**src/rtl/loader_pkg.sv**
```systemverilog
// loader_pkg: shared constants and state encoding for the boot-time program loader.
//   HDR_BYTES / BYTES_PER_WORD / BYTE_W / WORD_W: stream framing constants.
//   state_e: loader FSM states (fixed 3-bit encoding).
package loader_pkg;

  localparam int HDR_BYTES      = 2;
  localparam int BYTES_PER_WORD = 4;
  localparam int BYTE_W         = 8;
  localparam int WORD_W         = BYTES_PER_WORD * BYTE_W;

  localparam logic [2:0] ST_IDLE  = 3'd0;
  localparam logic [2:0] ST_LEN0  = 3'd1;
  localparam logic [2:0] ST_LEN1  = 3'd2;
  localparam logic [2:0] ST_DATA  = 3'd3;
  localparam logic [2:0] ST_WRITE = 3'd4;
  localparam logic [2:0] ST_CSUM  = 3'd5;
  localparam logic [2:0] ST_DONE  = 3'd6;
  localparam logic [2:0] ST_ERR   = 3'd7;

  typedef enum logic [2:0] {
    S_IDLE  = ST_IDLE,
    S_LEN0  = ST_LEN0,
    S_LEN1  = ST_LEN1,
    S_DATA  = ST_DATA,
    S_WRITE = ST_WRITE,
    S_CSUM  = ST_CSUM,
    S_DONE  = ST_DONE,
    S_ERR   = ST_ERR
  } state_e;

endpackage

```
**src/rtl/loader_word_pack.sv**
```systemverilog
// loader_word_pack: packs accepted bytes LSB-first into a 32-bit word.
//   clk_i, rst_ni  : clock, async active-low reset
//   byte_i         : incoming byte
//   accept_i       : byte is consumed this cycle
//   clear_i        : drop any partial word and restart at byte 0
//   word_o         : packing register (complete once the 4th byte lands)
//   word_full_o    : the byte being accepted now is the last of its word
module loader_word_pack
  import loader_pkg::*;
(
  input  logic              clk_i,
  input  logic              rst_ni,
  input  logic [BYTE_W-1:0] byte_i,
  input  logic              accept_i,
  input  logic              clear_i,
  output logic [WORD_W-1:0] word_o,
  output logic              word_full_o
);

  logic [1:0]        idx_q;
  logic [WORD_W-1:0] word_q;

  always_ff @(posedge clk_i or negedge rst_ni) begin
    if (!rst_ni) begin
      idx_q  <= '0;
      word_q <= '0;
    end else if (clear_i) begin
      idx_q  <= '0;
      word_q <= '0;
    end else if (accept_i) begin
      word_q[BYTE_W*int'(idx_q) +: BYTE_W] <= byte_i;
      idx_q <= idx_q + 2'd1;  // wraps to 0 after the last byte of a word
    end
  end

  assign word_o      = word_q;
  assign word_full_o = accept_i && (idx_q == 2'(BYTES_PER_WORD - 1));

endmodule

```
**src/rtl/prog_loader.sv**
```systemverilog
// prog_loader: boot-time loader feeding the CPU instruction memory.
//   Parses a little-endian 16-bit word-count header from a valid/ready byte
//   stream, packs data bytes into 32-bit words, writes them to the IM port and
//   holds the CPU in reset until the image is complete.
// Ports:
//   Clk, Reset         : clock, async active-low reset
//   start              : pulse; begins/restarts a load (ignored while busy)
//   rx_valid/rx_data   : byte stream in; rx_ready: loader accepts a byte
//   im_we/im_addr/im_wdata : IM write port, one strobe per word
//   cpu_rst_n          : CPU reset, released only in DONE
//   busy/done/err      : load status; word_cnt: words written so far
// Optional feature: define LOADER_CHECKSUM_EN to require a trailing XOR
// checksum byte over all header and data bytes before DONE.
module prog_loader
  import loader_pkg::*;
#(
  parameter int ADDR_W      = 10,
  parameter int TIMEOUT_CYC = 0
) (
  input  logic              Clk,
  input  logic              Reset,
  input  logic              start,
  input  logic              rx_valid,
  input  logic [7:0]        rx_data,
  output logic              rx_ready,
  output logic              im_we,
  output logic [ADDR_W-1:0] im_addr,
  output logic [31:0]       im_wdata,
  output logic              cpu_rst_n,
  output logic              busy,
  output logic              done,
  output logic              err,
  output logic [ADDR_W:0]   word_cnt
);

  localparam logic [31:0] CAP = 32'd1 << ADDR_W;

`ifdef LOADER_CHECKSUM_EN
  localparam state_e S_FIN = S_CSUM;
`else
  localparam state_e S_FIN = S_DONE;
`endif

  state_e          state_q, state_d;
  logic [7:0]      len0_q;
  logic [15:0]     len_q;
  logic [15:0]     hdr_n;
  logic [ADDR_W:0] word_cnt_q;
  logic [31:0]     tmo_q;
  logic            accept, tmo_active, tmo_hit, restart;
  logic            pk_full;
  logic [31:0]     pk_word;
`ifdef LOADER_CHECKSUM_EN
  logic [7:0]      csum_q;
`endif

  assign accept     = rx_valid && rx_ready;
  assign hdr_n      = {rx_data, len0_q};
  assign restart    = start && (state_q == S_IDLE || state_q == S_DONE || state_q == S_ERR);
  assign tmo_active = (state_q == S_LEN0) || (state_q == S_LEN1) ||
                      (state_q == S_DATA) || (state_q == S_CSUM);
  // Fires on the idle cycle that would bring the counter to TIMEOUT_CYC.
  assign tmo_hit    = (TIMEOUT_CYC != 0) && tmo_active && !accept &&
                      (tmo_q == 32'(TIMEOUT_CYC - 1));

  loader_word_pack u_pack (
    .clk_i       (Clk),
    .rst_ni      (Reset),
    .byte_i      (rx_data),
    .accept_i    (accept && state_q == S_DATA),
    .clear_i     (restart),
    .word_o      (pk_word),
    .word_full_o (pk_full)
  );

  always_comb begin
    state_d = state_q;
    case (state_q)
      S_IDLE:  if (start) state_d = S_LEN0;
      S_LEN0: begin
        if (accept)       state_d = S_LEN1;
        else if (tmo_hit) state_d = S_ERR;
      end
      S_LEN1: begin
        if (accept) begin
          if (hdr_n == 16'd0)          state_d = S_FIN;
          else if (32'(hdr_n) > CAP)   state_d = S_ERR;
          else                         state_d = S_DATA;
        end else if (tmo_hit) begin
          state_d = S_ERR;
        end
      end
      S_DATA: begin
        if (pk_full)      state_d = S_WRITE;
        else if (tmo_hit) state_d = S_ERR;
      end
      S_WRITE: state_d = (32'(word_cnt_q) + 32'd1 == 32'(len_q)) ? S_FIN : S_DATA;
`ifdef LOADER_CHECKSUM_EN
      S_CSUM: begin
        if (accept)       state_d = (rx_data == csum_q) ? S_DONE : S_ERR;
        else if (tmo_hit) state_d = S_ERR;
      end
`endif
      S_DONE, S_ERR: if (start) state_d = S_LEN0;
      default: state_d = S_IDLE;
    endcase
  end

  // Status outputs are registered as a decode of the next state.
  always_ff @(posedge Clk or negedge Reset) begin
    if (!Reset) begin
      state_q    <= S_IDLE;
      rx_ready   <= 1'b0;
      im_we      <= 1'b0;
      cpu_rst_n  <= 1'b0;
      busy       <= 1'b0;
      done       <= 1'b0;
      err        <= 1'b0;
      len0_q     <= '0;
      len_q      <= '0;
      word_cnt_q <= '0;
      tmo_q      <= '0;
`ifdef LOADER_CHECKSUM_EN
      csum_q     <= '0;
`endif
    end else begin
      state_q   <= state_d;
      rx_ready  <= (state_d == S_LEN0) || (state_d == S_LEN1) ||
                   (state_d == S_DATA) || (state_d == S_CSUM);
      im_we     <= (state_d == S_WRITE);
      busy      <= (state_d == S_LEN0) || (state_d == S_LEN1) || (state_d == S_DATA) ||
                   (state_d == S_WRITE) || (state_d == S_CSUM);
      done      <= (state_d == S_DONE);
      err       <= (state_d == S_ERR);
      cpu_rst_n <= (state_d == S_DONE);

      if (accept || state_d != state_q || !tmo_active) tmo_q <= '0;
      else                                              tmo_q <= tmo_q + 32'd1;

      if (accept && state_q == S_LEN0) len0_q <= rx_data;
      if (accept && state_q == S_LEN1) len_q  <= hdr_n;

      if (restart)                  word_cnt_q <= '0;
      else if (state_q == S_WRITE)  word_cnt_q <= word_cnt_q + 1'b1;

`ifdef LOADER_CHECKSUM_EN
      if (restart)                            csum_q <= '0;
      else if (accept && state_q != S_CSUM)   csum_q <= csum_q ^ rx_data;
`endif
    end
  end

  assign im_addr  = word_cnt_q[ADDR_W-1:0];
  assign im_wdata = pk_word;
  assign word_cnt = word_cnt_q;

endmodule

```
**config.mk**
```make
export PLATFORM = ihp-sg13g2
export DESIGN_NAME = prog_loader
export DESIGN_NICKNAME = d
export VERILOG_FILES = /design/src/rtl/loader_pkg.sv /design/src/rtl/loader_word_pack.sv /design/src/rtl/prog_loader.sv
export SDC_FILE = /design/constraint.sdc
export NUM_CORES = 1
export LEC_CHECK = 0
export BUFFER_PORTS_ARGS = -buffer_cell sg13g2_buf_2
export CAP_MARGIN = 10
export CORE_ASPECT_RATIO = 1.2
export CORE_MARGIN = 25
export CORE_UTILIZATION = 50
export CTS_CLUSTER_DIAMETER = 30
export CTS_CLUSTER_SIZE = 6
export DETAILED_ROUTE_END_ITERATION = 10
export PLACE_DENSITY = 0.71
export SKIP_LAST_GASP = 1
export SYNTH_ARGS = -nofsm -noshare
export SYNTH_HDL_FRONTEND = slang
export SYNTH_SLANG_ARGS = --single-unit
```
**constraint.sdc**
```tcl
create_clock -name Clk -period 1.7 [get_ports Clk]
set_input_delay 0.34 -clock Clk [delete_from_list [all_inputs] [get_ports Clk]]
set_output_delay 0.34 -clock Clk [all_outputs]
set_load 0.005 [all_outputs]
```
==> results of run 1 <==
[final cells by class]
class,instances,area (um^2)
Clock inverter,3,16.3
Fill cell,755,5770
Multi-Input combinational cell,283,2910
Inverter,8,56.2
Sequential cell,77,3770
Clock buffer,17,392
Timing Repair Buffer,114,962
[placed cells by master (no fill, tap or decap), drive strengths merged]
cell / count
buf: 131
nand2: 84
dfrbpq: 77
a21oi: 39
mux2: 29
nor2: 19
o21ai: 19
xnor2: 12
inv: 11
nand3: 8
and2: 8
nand4: 7
nor3: 7
nand2b: 6
xor2: 6
or3: 6
or4: 5
nor4: 5
a21o: 4
a221oi: 4
nand3b: 4
or2: 4
and4: 3
a22oi: 2
and3: 1
nor2b: 1
[cells by family (layout without fill, tap and decap cells)]
family	Yosys count	in the layout	synth area share, %
and+or+nand+nor	168	168	20.5
buffers and inverters	43	142	5.79
DFF	77	77	53.3
xor gates and xnor gates	18	18	3.69
AOI/OAI and AO/OA	68	68	9.28
muxes	29	29	7.46
[worst reg2reg max path, stage delays in order (launching register included)]
cell	delay, ns
dfrbpq_1	0.21
buf_1	0.18
nand3_1	0.15
xnor2_1	0.14
nor4_2	0.24
and4_2	0.25
a221oi_1	0.09
or3_1	0.16
[power by group through the flow]
stage               Sequential [W]  Combinational (W)  Clock (W)
finish                     0.00366            0.00150    0.00119
global route               0.00372            0.00168    0.00127
CTS                        0.00366            0.00151    0.00120
detailed placement         0.00369            0.00150          0
global placement           0.00367            0.00146          0
floorplan                  0.00359            0.00101          0
[flip-flops by register name, indices dropped and copies added (netlist names)]
register,flops
len_q,16
rx_ready,1
state_q,3
word_cnt,11
len0_q,8
u_pack.idx_q,2
done,1
u_pack.word_o,32
im_we,1
busy,1
err,1
[metal layers]
metal   wire length, um  GRT usage [%]  vias to the layer above  part of all wire (%)
Metal5                0              0                        -                     0
Metal4              506              0                        0                   3.5
Metal3             6410           10.6                       67                    45
Metal2             7470           17.6                     1477                    52
Metal1                -              -                     1624                     -
[through the flow]
step / setup slack (ns) / hold slack [ns]
after CTS: 0.0154 / 0.228
after floorplan: 0.334 / 0.285
final: 0.156 / 0.233
after global routing: 0.0170 / 0.223
after global placement: 0.186 / 0.286
after detailed placement: 0.0372 / 0.293
[worst max-delay path by stage]
stage                            end
after global routing      state_q[0]
after global placement          busy
after detailed placement        busy
after floorplan                 busy
after CTS                       busy
final                           busy
[repair_timing]
action,CTS,global route
setup endpoints to repair,0,6
setup buffers,0,0
hold buffers,0,0
gates resized for setup,0,1
==> run metrics, run 1 <==
Post-Place Cell Area=0.00769 mm^2; RSZ-0062 raised after global routing=no; CTS max path bufs=2; Leak=405 nW; Seq pwr share=57.7%; Clock Latency Late Sink=0.34 ns; Critical Path RT=1.92 ns; Seq/Total Area, Yosys=53.3%; placed insts=482; Post-Syn Area per Cell=17.6 um^2; Crit. path cell count=7; final setup skew=0.00535 ns; Worst Setup End Kind=register; Max FO, Critical Path=8; Total Nets Final=513; R2R cell count=7; pin count of the biggest net entering global routing=17; crit path cell chain=buf_1 > nand3_1 > xnor2_1 > nor4_2 > and4_2 > a221oi_1 > or3_1; Post-DP HPWL=11300 um; PwrDens=782 mW/mm^2; Setup Crit Path Kind=register to register; FMAX=648 MHz; final period utilization=90.8%; Pre-antenna DRT Iters=4; VDD IR max=0.0112 V; Yosys top cell area share=53.3%; Warnings, synthesis=1; synth unique cells=35; dominant synthesized flop cell=dfrbpq_1; Worst Tran Pin Value=0.279 ns; hold-critical path endpoint=u_pack.word_o[7]; Top delay family on crit path=simple AND/OR/NAND/NOR gates; endpoints failing hold=0; worst reg2reg endpoint=busy; die area=0.0286 mm^2; Tightest Hold Check Type=primary input to register; CTS Sinks=77; Util after Layout=58.4%; drt via density=6.31; Residual DRC=0; Critical Path Max Stage Delay=0.25 ns; crit path time final=1.54 ns; CTS tree=done; DR iter-0 viols=175; Syn Std Cell Area=0.00708 mm^2; Reg clk slew, reported paths=0.03 ns; setup TNS=0 ns; share of cells above drive strength 1=19.7%; critical path arrival=1.76 ns; Worst Path Buf+Inv=1; post-layout instance area=0.00811 mm^2; Routed WL per cell=28.7 um; initial antenna violation count=0; failing checks=max-fanout violations; pins over their fanout limit=1; Layout Area Growth over Synthesis=14.5%; NetSw=0.00151 W; Vias=3168; synth cell count leaders=nand2_1 (84), dfrbpq_1 (77), a21oi_1 (39); Max stage delay cell, worst path=and4_2; TAP cells=0; synth top area cells=dfrbpq_1 (53%), nand2_1 (8.6%), mux2_1 (7.2%); Starting Density=51.0%; chip width=159 um; routability cong.=0.508; GRT Total Usage=6.86%; H-tree depth=4; Reg2Reg Launch Point=word_cnt[0]; # IOs=71; Seq cells post-synth=77; Net Count, Synth=415; switching share of power=23.9%; Cell Count, Final, Fillers Out=502; vias in the first global route=3235; R2R Setup Slk=0.16 ns; Core Rows=34; CTS root buffer=buf_4; core outline area=0.0139 mm^2; clock share of power=18.7%; Slew Viols, Final=0; max cap viols=0; status=finished with violations; DRT antenna net count=0; DRT Wirelength=14400 um; number of buffers added on ports=70; Internal=0.00483 W; # setup viols final=0; Slew headroom=88.9%; Tot Pwr=0.00634 W; most area-hungry cell type in the Yosys netlist=dfrbpq_1; first-pass GRT wire length=22500 um; Die Ht=180 um; WHS Path Cells=3; hold_sp=rx_data[7]; GRT overflow=0; top-count cell post-synth=nand2_1; cts bufs inserted=17; CP startpoint=word_cnt[0]; Critical Path Start Type=register; Cells after Synth=403; Combinational Power Share=23.6%; diodes inserted=0
(Power assumes the default switching activity.)
==> inputs of run 2 (changes only) <==
--- a/config.mk
+++ b/config.mk
@@ -7,13 +7,14 @@
 export LEC_CHECK = 0
 export BUFFER_PORTS_ARGS = -buffer_cell sg13g2_buf_2
 export CAP_MARGIN = 10
-export CORE_ASPECT_RATIO = 1.2
+export CELL_PAD_IN_SITES_DETAIL_PLACEMENT = 1
+export CELL_PAD_IN_SITES_GLOBAL_PLACEMENT = 1
 export CORE_MARGIN = 25
-export CORE_UTILIZATION = 50
-export CTS_CLUSTER_DIAMETER = 30
+export CORE_UTILIZATION = 45
+export CTS_CLUSTER_DIAMETER = 40
 export CTS_CLUSTER_SIZE = 6
 export DETAILED_ROUTE_END_ITERATION = 10
-export PLACE_DENSITY = 0.71
+export PLACE_DENSITY = 0.78
 export SKIP_LAST_GASP = 1
 export SYNTH_ARGS = -nofsm -noshare
 export SYNTH_HDL_FRONTEND = slang
==> run metrics, run 2 (synthesis results as in run 1) <==
status=finished with violations; failing checks=max-fanout violations; Reg2Reg Launch Point=word_cnt[2]; Pre-antenna DRT Iters=4 (unchanged); GRT Total Usage=6.83% (-0.026 points); DRT antenna net count=0 (unchanged); NetSw=0.00150 W (-1.0%); TAP cells=0 (unchanged); Layout Area Growth over Synthesis=14.5% (about the same); Slew headroom=88.3% (-0.52 points); CP startpoint=word_cnt[2]; Critical Path RT=1.92 ns (about the same); Vias=3142 (-0.82%); Seq pwr share=57.8% (about the same); die area=0.0308 mm^2 (+7.6%); share of cells above drive strength 1=18.8% (-0.87 points); diodes inserted=0 (unchanged); FMAX=658 MHz (+1.7%); vias in the first global route=3414 (+5.5%); DR WL Metal3=6640 um (+3.6%); Internal=0.00483 W (about the same); initial antenna violation count=0 (unchanged); hold_sp=rx_data[7]; Total Nets Final=515 (+0.39%); endpoints failing hold=0 (unchanged); Worst Tran Pin Value=0.292 ns (+0.0130 ns); critical path arrival=1.74 ns (-0.02 ns); R2R Setup Slk=0.18 ns (+0.03 ns); CTS max path bufs=2 (unchanged); number of buffers added on ports=70 (unchanged); max reg flops=32 (unchanged); Slew Viols, Final=0 (unchanged); Metal2 WL=8150 um (+9.0%); crit path cell chain=nand4_1 > buf_1 > or2_2 > a221oi_1 > a22oi_1 > a221oi_1 > or2_2; VDD IR max=0.0127 V (+14%); Max stage delay cell, worst path=dfrbpq_1; first-pass GRT wire length=23800 um (+5.7%); WHS Path Cells=3 (unchanged); H-tree depth=4 (unchanged); Worst Setup End Kind=register; Max FO, Critical Path=8 (unchanged); Post-DP HPWL=12000 um (+6.3%); Leak=432 nW (+6.7%); Clock Latency Late Sink=0.34 ns (about the same); GRT overflow=0 (unchanged); pin count of the biggest net entering global routing=17 (unchanged); Die Ht=175 um (-2.7%); Metal4 wire len=234 um (-54%); Combinational Power Share=23.5% (about the same); most common cell after layout, fill and taps aside=nand2_1; Core Rows=32 (-5.9%); Critical Path Max Stage Delay=0.26 ns (about the same); Residual DRC=0 (unchanged); Setup Crit Path Kind=register to register; crit path time final=1.52 ns (-0.0253 ns); clock share of power=18.7% (about the same); Critical Path Start Type=register; cts bufs inserted=17 (unchanged); DRT Wirelength=15000 um (+4.4%); RSZ-0062 raised after global routing=no; chip width=175 um (+11%); max cap viols=0 (unchanged); setup bufs post-CTS=0 (unchanged); R2R cell count=7 (unchanged); CTS root buffer=buf_4; final period utilization=89.3% (-1.5 points); setup TNS=0 ns (unchanged); final setup skew=0.00920 ns (+0.00385 ns); Reg clk slew, reported paths=0.03 ns (about the same); switching share of power=23.7% (-0.18 points); hold-critical path endpoint=u_pack.word_o[23]; CTS Sinks=77 (unchanged); CTS tree=done; DR iter-0 viols=110 (-37%); core outline area=0.0151 mm^2 (+8.8%); drt via density=6.23 (-1.2%); pins over their fanout limit=1 (unchanged); hold buffers post-CTS=0 (unchanged); Starting Density=46.9% (-4.1 points); Tightest Hold Check Type=primary input to register; worst reg2reg endpoint=rx_ready; PwrDens=780 mW/mm^2 (-0.26%); Routed WL per cell=29.8 um (+4.0%); commonest cells after routing, fill and taps aside=nand2_1 (84), dfrbpq_1 (77), buf_2 (71); Tot Pwr=0.00633 W (-0.28%); # IOs=71 (unchanged); routability cong.=0.515 (+1.4%); PostCTS Resize Cnt=0 (unchanged); # setup viols final=0 (unchanged)
[run 2: cell types whose count changed in the layout (fill, tap and decap cells not counted), sizes merged]
cell and delta:
buf +2
[run 2: metal layers]
layer / GRT usage, % / part of all wire (%)
Metal3: 10.7 / 44
Metal4: 0.144 / 1.6
Metal2: 17.2 / 54
Metal5: 0 / 0
[run 2: stage by stage]
step | hold WS, ns | std cells | instance area (um^2) | setup slack [ns] | util, %
after CTS | 0.230 | 504 | 8100 | 0.193 | 53.7
after global placement | 0.287 | 484 | 7700 | 0.200 | 51.0
after floorplan | 0.285 | 403 | 7080 | 0.334 | -
final | 0.240 | 504 | 8100 | 0.181 | 53.7
after detailed placement | 0.293 | 484 | 7700 | 0.157 | 51.0
after global routing | 0.227 | 504 | 8100 | 0.0230 | 53.7
[run 2: critical path: cells and delay by family (launching register included)]
kind | cells | cell delay, ns
flops | 1 | 0.26
buf+inv | 1 | 0.17
compound gates | 3 | 0.52
simple gates | 3 | 0.45
[run 2: worst max path at each step]
| stage | to | slack, ns |
|---|---|---|
| 2_1_floorplan | busy | 0.33 |
| 3_3_place_gp | busy | 0.20 |
| 3_5_place_dp | busy | 0.16 |
| 4_1_cts | rx_ready | 0.19 |
| 5_1_grt | rx_ready | 0.02 |
| 6_report | rx_ready | 0.18 |
[run 2: area by class of cell]
| class | instances | area, um^2 |
|---|---|---|
| multi-input combinational | 283 | 2900 |
| fill | 1009 | 6990 |
| clock inverter | 3 | 16.3 |
| sequential | 77 | 3770 |
| clock buffer | 17 | 392 |
| inverter | 8 | 56.2 |
| timing repair buffer | 116 | 971 |
[run 2: power groups by stage]
| stage | sequential (W) | combinational [W] | clock, W |
|---|---|---|---|
| 2_1_floorplan | 0.00359 | 0.00101 | 0 |
| 3_3_place_gp | 0.00367 | 0.00146 | 0 |
| 3_5_place_dp | 0.00369 | 0.00152 | 0 |
| 4_1_cts | 0.00366 | 0.00152 | 0.00121 |
| 5_1_grt | 0.00372 | 0.00168 | 0.00129 |
| 6_report | 0.00366 | 0.00149 | 0.00118 |
==> inputs of run 3 (changes only) <==
--- a/config.mk
+++ b/config.mk
@@ -6,15 +6,15 @@
 export NUM_CORES = 1
 export LEC_CHECK = 0
 export BUFFER_PORTS_ARGS = -buffer_cell sg13g2_buf_2
-export CAP_MARGIN = 10
+export CAP_MARGIN = 15
 export CELL_PAD_IN_SITES_DETAIL_PLACEMENT = 1
-export CELL_PAD_IN_SITES_GLOBAL_PLACEMENT = 1
+export CELL_PAD_IN_SITES_GLOBAL_PLACEMENT = 2
 export CORE_MARGIN = 25
-export CORE_UTILIZATION = 45
+export CORE_UTILIZATION = 38
 export CTS_CLUSTER_DIAMETER = 40
 export CTS_CLUSTER_SIZE = 6
 export DETAILED_ROUTE_END_ITERATION = 10
-export PLACE_DENSITY = 0.78
+export PLACE_DENSITY = 0.89
 export SKIP_LAST_GASP = 1
 export SYNTH_ARGS = -nofsm -noshare
 export SYNTH_HDL_FRONTEND = slang
==> run metrics, run 3 (synthesis results as in run 1) <==
drt via density=6.19 (-0.72%); CTS Sinks=77 (unchanged); final period utilization=90.0% (+0.67 points); Max stage delay cell, worst path=dfrbpq_1; PostCTS Resize Cnt=0 (unchanged); NetSw=0.00152 W (+1.5%); DRT Wirelength=15500 um (+3.1%); CTS tree=done; pin count of the biggest net entering global routing=17 (unchanged); Tightest Hold Check Type=primary input to register; FMAX=653 MHz (-0.74%); GRT Total Usage=6.22% (-0.62 points); first-pass GRT wire length=24100 um (+1.2%); hold-critical path endpoint=u_pack.word_o[15]; chip width=186 um (+6.3%); Starting Density=39.4% (-7.5 points); Critical Path RT=1.91 ns (about the same); DRT antenna net count=0 (unchanged); core outline area=0.0180 mm^2 (+19%); CTS max path bufs=2 (unchanged); hold_sp=rx_data[7]; R2R cell count=6 (-1); setup bufs post-CTS=0 (unchanged); Critical Path Max Stage Delay=0.28 ns (+0.02 ns); Slew Viols, Final=0 (unchanged); pins over their fanout limit=1 (unchanged); commonest cells after routing, fill and taps aside=nand2_1 (84), dfrbpq_1 (77), buf_2 (74); Reg2Reg Launch Point=word_cnt[2]; fill count=1245 (+23%); clock share of power=18.7% (about the same); H-tree depth=4 (unchanged); share of cells above drive strength 1=19.5% (+0.67 points); endpoints failing hold=0 (unchanged); failing checks=max-fanout violations; cts bufs inserted=17 (unchanged); routability cong.=0.511 (-0.76%); switching share of power=24.0% (+0.26 points); R2R Setup Slk=0.17 ns (about the same); crit path time final=1.53 ns (+0.0113 ns); worst reg2reg endpoint=busy; crit path cell chain=and4_1 > nand4_1 > mux2_1 > and4_2 > a221oi_1 > or3_1; Layout Area Growth over Synthesis=14.4%; final setup skew=0.00492 ns (-0.00427 ns); GRT overflow=0 (unchanged); Reg clk slew, reported paths=0.03 ns (about the same); Setup Crit Path Kind=register to register; RSZ-0062 raised after global routing=no; dpl ws=0.186 ns (+0.0283 ns); die area=0.0348 mm^2 (+13%); vias in the first global route=3447 (+0.97%); Routed WL per cell=30.8 um (+3.5%); Total Nets Final=513 (-0.39%); status=finished with violations; Core Rows=35 (+9.4%); TAP cells=0 (unchanged); number of buffers added on ports=70 (unchanged); diodes inserted=0 (unchanged); Critical Path Start Type=register; most common cell after layout, fill and taps aside=nand2_1; Slew headroom=86.9% (-1.5 points); Worst Slack Setup Final=0.170 ns (-0.0113 ns); Residual DRC=0 (unchanged); Post-DP HPWL=12100 um (+1.4%); Pre-antenna DRT Iters=4 (unchanged); max reg flops=32 (unchanged); Leak=613 nW (+42%); hold buffers post-CTS=0 (unchanged); Internal=0.00483 W (about the same); Combinational Power Share=23.7% (+0.2 points); Max FO, Critical Path=7 (-1); Seq pwr share=57.7% (about the same); DR iter-0 viols=164 (+49%); initial antenna violation count=0 (unchanged); Worst Setup End Kind=register; Die Ht=186 um (+6.3%); PwrDens=784 mW/mm^2 (+0.49%); # setup viols final=0 (unchanged); Worst Tran Pin Value=0.329 ns (+0.0369 ns); WHS Path Cells=3 (unchanged); Util after Layout=45.0% (-8.6 points); Vias=3107 (-1.1%); Tot Pwr=0.00635 W (+0.38%); CP startpoint=word_cnt[2]; max cap viols=0 (unchanged); # IOs=71 (unchanged); setup TNS=0 ns (unchanged); Clock Latency Late Sink=0.33 ns (about the same); critical path arrival=1.74 ns (about the same); CTS root buffer=buf_4; VDD IR max=0.00836 V (-34%)
[run 3: changes by cell type in the layout (fill, tap and decap cells not counted), sizes merged]
cell,delta
buf,-2
[run 3: through the flow]
step	std cells	hold slack (ns)	cell area, um^2
floorplan	403	0.285	7080
global placement	482	0.285	7690
detailed placement	482	0.292	7690
CTS	502	0.232	8100
global route	502	0.228	8100
finish	502	0.243	8100
[run 3: routing by layer]
layer / track usage [%] / vias to the layer above / share of wire (%) / wire (um)
Metal5: 0 / - / 0 / 0
Metal4: 0 / 0 / 1.0 / 160
Metal3: 10.5 / 27 / 47 / 7320
Metal1: - / 1628 / - / -
Metal2: 14.9 / 1452 / 52 / 8010
[run 3: power groups by stage]
stage	logic (W)	clock network, W	registers [W]
final	0.00150	0.00119	0.00366
after global placement	0.00147	0	0.00368
after global routing	0.00168	0.00128	0.00374
after CTS	0.00153	0.00121	0.00368
after floorplan	0.00101	0	0.00359
after detailed placement	0.00153	0	0.00370
[run 3: area by class of cell]
cell class | instances | area [um^2] | share of cell area [%]
clock buffers | 17 | 392 | 4.84
flip-flops and latches | 77 | 3770 | 46.6
inverters | 8 | 56.2 | 0.695
repair buffers | 114 | 962 | 11.9
clock inverters | 3 | 16.3 | 0.202
multi-input cells | 283 | 2900 | 35.8
[run 3: worst max path at each step]
stage	end	slack [ns]	depth (start not counted)
6_report	busy	0.17	6
5_1_grt	rx_ready	0.02	7
4_1_cts	busy	0.17	7
3_5_place_dp	busy	0.19	9
3_3_place_gp	busy	0.22	9
2_1_floorplan	busy	0.33	8
[run 3: worst max-delay path, delay by kind of cell (launching register included)]
family | cells | cell delay (ns)
flip-flops | 1 | 0.28
AND/OR/NAND/NOR | 4 | 0.85
AO/OA/AOI/OAI | 1 | 0.09
multiplexers | 1 | 0.19
